<file path="config.mk">
export PLATFORM = ihp-sg13g2
export DESIGN_NAME = prio_event_encoder
export DESIGN_NICKNAME = d
export VERILOG_FILES = /design/src/rtl/prio_event_pkg.sv /design/src/rtl/prio_pick.sv /design/src/rtl/prio_event_encoder.sv
export SDC_FILE = /design/constraint.sdc
export NUM_CORES = 1
export LEC_CHECK = 0
export BUFFER_PORTS_ARGS = -buffer_cell sg13g2_buf_2
export CAP_MARGIN = 20
export CORE_AREA = 18 18 81 84
export CTS_CLUSTER_DIAMETER = 80
export DETAILED_ROUTE_END_ITERATION = 6
export DIE_AREA = 0 0 99 102
export PLACE_DENSITY = 0.36
export SLEW_MARGIN = 10
export SYNTH_ARGS = -nofsm -noshare
export SYNTH_HDL_FRONTEND = slang
export SYNTH_SLANG_ARGS = --single-unit
</file>
<file path="constraint.sdc">
create_clock -name clk -period 0.8 [get_ports clk]
set_input_delay 0.2 -clock clk [delete_from_list [all_inputs] [get_ports clk]]
set_output_delay 0.2 -clock clk [all_outputs]
set_load 0.01 [all_outputs]
</file>
<file path="src/rtl/prio_event_pkg.sv">
// rtl/prio_event_pkg.sv - shared FSM state type and index-width helper for the event encoder
package prio_event_pkg;

    typedef enum logic {
        IDLE = 1'b0,
        HOLD = 1'b1
    } state_t;

    function automatic int idx_width(input int n);
        return (n < 2) ? 1 : $clog2(n);
    endfunction

endpackage

</file>
<file path="src/rtl/prio_pick.sv">
// rtl/prio_pick.sv - combinational wrap-around priority scan, downward from base
module prio_pick
    import prio_event_pkg::*;
#(
    parameter  int N = 8,
    localparam int W = idx_width(N)
) (
    input  logic [N-1:0] vec,
    input  logic [W-1:0] base,
    output logic [W-1:0] idx,
    output logic         any
);

    // Step k looks at (base - k) mod N; the first hit in scan order wins.
    always_comb begin
        int p;
        p   = 0;
        idx = '0;
        any = 1'b0;
        for (int k = 0; k < N; k++) begin
            p = int'(base) - k;
            if (p < 0) begin
                p = p + N;
            end
            if (!any && vec[W'(p)]) begin
                idx = W'(p);
                any = 1'b1;
            end
        end
    end

endmodule

</file>
<file path="src/rtl/prio_event_encoder.sv">
// rtl/prio_event_encoder.sv - sticky-pending priority event encoder with valid/ready index output; PRIO_EVENT_RR_EN adds round-robin
module prio_event_encoder
    import prio_event_pkg::*;
#(
    parameter  int N = 8,
    localparam int W = idx_width(N)
) (
    input  logic         clk,
    input  logic         rst_n,
    input  logic         en,
    input  logic [N-1:0] req,
    input  logic [N-1:0] mask,
    output logic [W-1:0] out_idx,
    output logic         out_valid,
    input  logic         out_ready,
    output logic [N-1:0] pending
);

    localparam logic [W-1:0] TOP_IDX = W'(N - 1);

    state_t         state;
    state_t         state_next;
    logic [N-1:0]   elig;
    logic [N-1:0]   clr_onehot;
    logic [W-1:0]   base;
    logic [W-1:0]   pick;
    logic           pick_any;
    logic           accept;
    logic           issue;

    assign elig = pending & ~mask;

`ifdef PRIO_EVENT_RR_EN
    logic [W-1:0] ptr;

    // Next scan starts just below the last issued index, wrapping to the top.
    always_ff @(posedge clk or negedge rst_n) begin
        if (!rst_n) begin
            ptr <= TOP_IDX;
        end else if (issue) begin
            ptr <= (pick == '0) ? TOP_IDX : pick - W'(1);
        end
    end

    assign base = ptr;
`else
    assign base = TOP_IDX;
`endif

    prio_pick #(.N(N)) u_pick (
        .vec  (elig),
        .base (base),
        .idx  (pick),
        .any  (pick_any)
    );

    always_ff @(posedge clk or negedge rst_n) begin
        if (!rst_n) begin
            state <= IDLE;
        end else begin
            state <= state_next;
        end
    end

    always_comb begin
        state_next = state;
        case (state)
            IDLE: if (issue) state_next = HOLD;
            HOLD: if (accept && !issue) state_next = IDLE;
            default: state_next = IDLE;
        endcase
    end

    // A held index is only replaced on acceptance, so mask/en changes never withdraw it.
    always_comb begin
        accept     = out_valid && out_ready;
        issue      = en && pick_any && ((state == IDLE) || accept);
        clr_onehot = '0;
        if (issue) begin
            clr_onehot[pick] = 1'b1;
        end
    end

    // Set has priority over clear so a re-request of the issued index is kept.
    always_ff @(posedge clk or negedge rst_n) begin
        if (!rst_n) begin
            pending   <= '0;
            out_idx   <= '0;
            out_valid <= 1'b0;
        end else begin
            pending   <= (pending & ~clr_onehot) | (en ? req : '0);
            out_valid <= (state_next == HOLD);
            if (issue) begin
                out_idx <= pick;
            end
        end
    end

endmodule

</file>
**Word-level counts from Yosys, hierarchy flattened**

Cells that the tools add are included.

- Bits in registers: 9
- Bits of input ports: 20
- Output and inout port bits: 12
- Word-level logic and storage cells: 8

- Multiplexer cells: 3
- Bitwise operators: 2
- Reduce and logical (&&, ||, !) cells: 1

Operators with widths:

| cell | count |
|---|---|
| 8-bit 2-to-1 mux | 1 |
| 8-bit OR | 1 |
| 1-bit case mux with 2 select lines | 1 |
| 1-bit logical AND | 1 |
| 1-bit 2-to-1 mux | 1 |
| 1-bit inverter | 1 |

**Longest topological paths before layout**

- Word-level depth: 3
- Mapped depth: 1
- Mapped depth without buffers: 1

**Modules after synthesis**

From an unflattened synthesis, not the netlist that was laid out.

- Cell total of the unflattened synthesis: 171
- Area total of the unflattened synthesis: 2516.4 um2

By module, submodules not included:

| module | instances | cells an instance | area an instance (um2) | seq. area each (um2) |
|---|---|---|---|---|
| prio_pick | 1 | 105 | 1435.0 | 0.0 |
| prio_event_encoder | 1 | 66 | 1081.4 | 587.9 |

**Worst setup path before layout**

No wires, ideal clock.

- Path type: in2reg
- From: input port req[0]
- To: register pending[0]
- Library setup time: 0.119 ns
- Data arrival time: 0.294 ns
- Required time: 0.681 ns
- Path slack: 0.387 ns
- Cell stages on the path: 1
- Path buffers: 0
- Cell sequence: a21o_1

- Word-level cells in the longest chain between the ends: 2

RTL lines:

| what | RTL line | text |
|---|---|---|
| start: declaration | prio_event_encoder.sv:11 | `input logic [N-1:0] req,` |
| 8-bit 2-to-1 mux | prio_event_encoder.sv:91 | `pending <= (pending & ~clr_onehot) \| (en ? req : '0);` |
| 8-bit OR | prio_event_encoder.sv:91 |  |
| end signal: assignment | prio_event_encoder.sv:91 |  |
| end: declaration | prio_event_encoder.sv:16 | `output logic [N-1:0] pending` |

Every way passes these cells.

**Final worst setup path**

- From: register pending[2]
- To: output port pending[2]

No word-level cell between the ends.

==> metrics.txt <==
status=complete, no violations; clock sink total=9; Setup Fix Bufs, Post-CTS=0; FF+latch count, synth=9; critical path's top delay family=flip-flops; Final nets=67; Bufs and invs on worst path=1; Yosys top cell area share=75.94%; CTS tree=done; routed vias/inst=4.696; Distinct cells, synth=5; Placed Cells=42; register area=440.9 um2; Detailed Route WL=1.298 mm; WP data required=600 ps; dpl hpwl=1.084 mm; cts hold-fix bufs=0; TritonCTS Buffers=3; share of layout cells above drive strength 1=50.00%; slew margin rel.=95.58%; Hold Crit Class=primary input to flip-flop; Clock Pin Slew Worst Setup and Hold Paths=50 ps; Power Total=745.8 uW; Worst Setup Start Kind=flip-flop; Die Y=102 um; Ys Warns=1; H-tree levels=1; Syn Inst Count=22; first-pass GRT wire length=1.872 mm; Worst-Skew Late Latency=150 ps; CP max stage cell=dfrbpq_1; number of global-route vias before repair=262; RSZ-0062 raised after global routing=false; 1st-pass router iterations=2; io pins=32; Worst EP arrival=430 ps; Initial Util=14.48%; Layout area overhead=36.87%; max-slew violation count=0; Tap Count=0; ANT nets after route=0; via count=216; most common cell after layout, fill and taps aside=buf_2; Fmax=1578 MHz; Lkg Pwr=0.2038 uW; DR iter-0 viols=8; area leader, netlist=dfrbpq_1; GRT Total Usage=1.929%; Residual DRC=0; fillers=287; CORE AREA=4010 um2; Finished Layout Cells=46; fin crit share=79.23%; max-fanout violation count=0; initial antenna violation count=0; Worst-Margin Slew=110.9 ps; largest net degree at the start of global routing=9; max-cap viol count=0; multi-input logic area=110.7 um2; Post-Syn Area=580.6 um2; ANT cells=0; clk_skew=0 ps; Seq/Total Area, Yosys=75.94%; Hold Violations, Final=0; wl on Metal2=706 um; PwrDens=938.5 nW/um2; RD Place Congestion=0.4815; TNS Setup=0 ps; CP Capture Type=output pin; clk buf depth=2; most frequent cells in the layout=buf_2, dfrbpq_1, a21o_1; Max FO, Critical Path=2; CP Class=flip-flop to output pin; mean cell area of the mapped netlist=26.39 um2; DR WL Metal3=591 um; die area=10100 um2; WL Metal4=0 um; final core occ=19.82%; Root Driver=buf_2; min cycle time layout=633.9 ps; Peak VDD IR=1769 uV; CP Cell Sequence=buf_2; wire per inst=28.22 um; setup violators final=0; Die Wd=99 um; crit-path max cell delay=200 ps; post-CTS sizing=0; GRT overflow=0; row count=17; count of input and output buffers=20; ranking of synthesized cells by area=dfrbpq_1, a21o_1, buf_1
cells in the mapped netlist:
library cell and instances:
a21o_1 8, buf_1 3, dfrbpq_1 9, nor2b_1 1, tielo 1
worst paths after layout:
path	slack, ps	start	endpoint	depth (start not counted)
setup / recovery	170	pending[2]	pending[2]	1
hold / removal	150	out_ready	state	2
setup reg to reg	400	pending[0]	pending[0]	1
hold reg to reg	280	state	state	1
max in group asynchronous	380	rst_n	pending[2]	2
min in group asynchronous	300	rst_n	pending[5]	1
through the flow:
stage	hold WS [ps]	instance area, um2	setup slack [ps]
6_report	150.6	794.7	166.1
5_1_grt	131.7	794.7	118.9
4_1_cts	143.3	794.7	151.9
3_5_place_dp	267.5	762.0	205.7
3_3_place_gp	263.6	762.0	204.7
2_1_floorplan	252.8	595.1	386.7
routing by layer:
layer / share of wire [%] / track usage [%]
Metal5: 0 / 0
Metal4: 0 / 0
Metal2: 54 / 4.843
Metal3: 46 / 3.047
sequential cells by signal, summed over array words and instances, names as in the netlist:
signal and flops:
pending 8, state 1
where the power goes:
group | total (uW) | internal (uW) | switching (uW)
clock | 169 | 78.1 | 90.8
combinational | 29.5 | 14.2 | 15.3
sequential | 547 | 547 | 0.000203
total | 746 | 639 | 106
kinds of logic (layout without fill, tap and decap cells):
group	count (synthesis)	after routing	share of synthesized area [%]
buffers and inverters	3	25	3.750
AND/OR/NAND/NOR	1	1	1.563
flip-flops	9	9	75.94
AO/OA/AOI/OAI	8	8	17.50
other	1	3	1.250
area by class of cell:
type                       instances  share of cell area [%]
clock buffer                       3                   3.425
clock inverter                     1                  0.6849
multi-input combinational          9                   13.93
sequential                         9                   55.48
tie                                3                   2.740
timing repair buffer              21                   23.74
(Power assumes the default switching activity.)
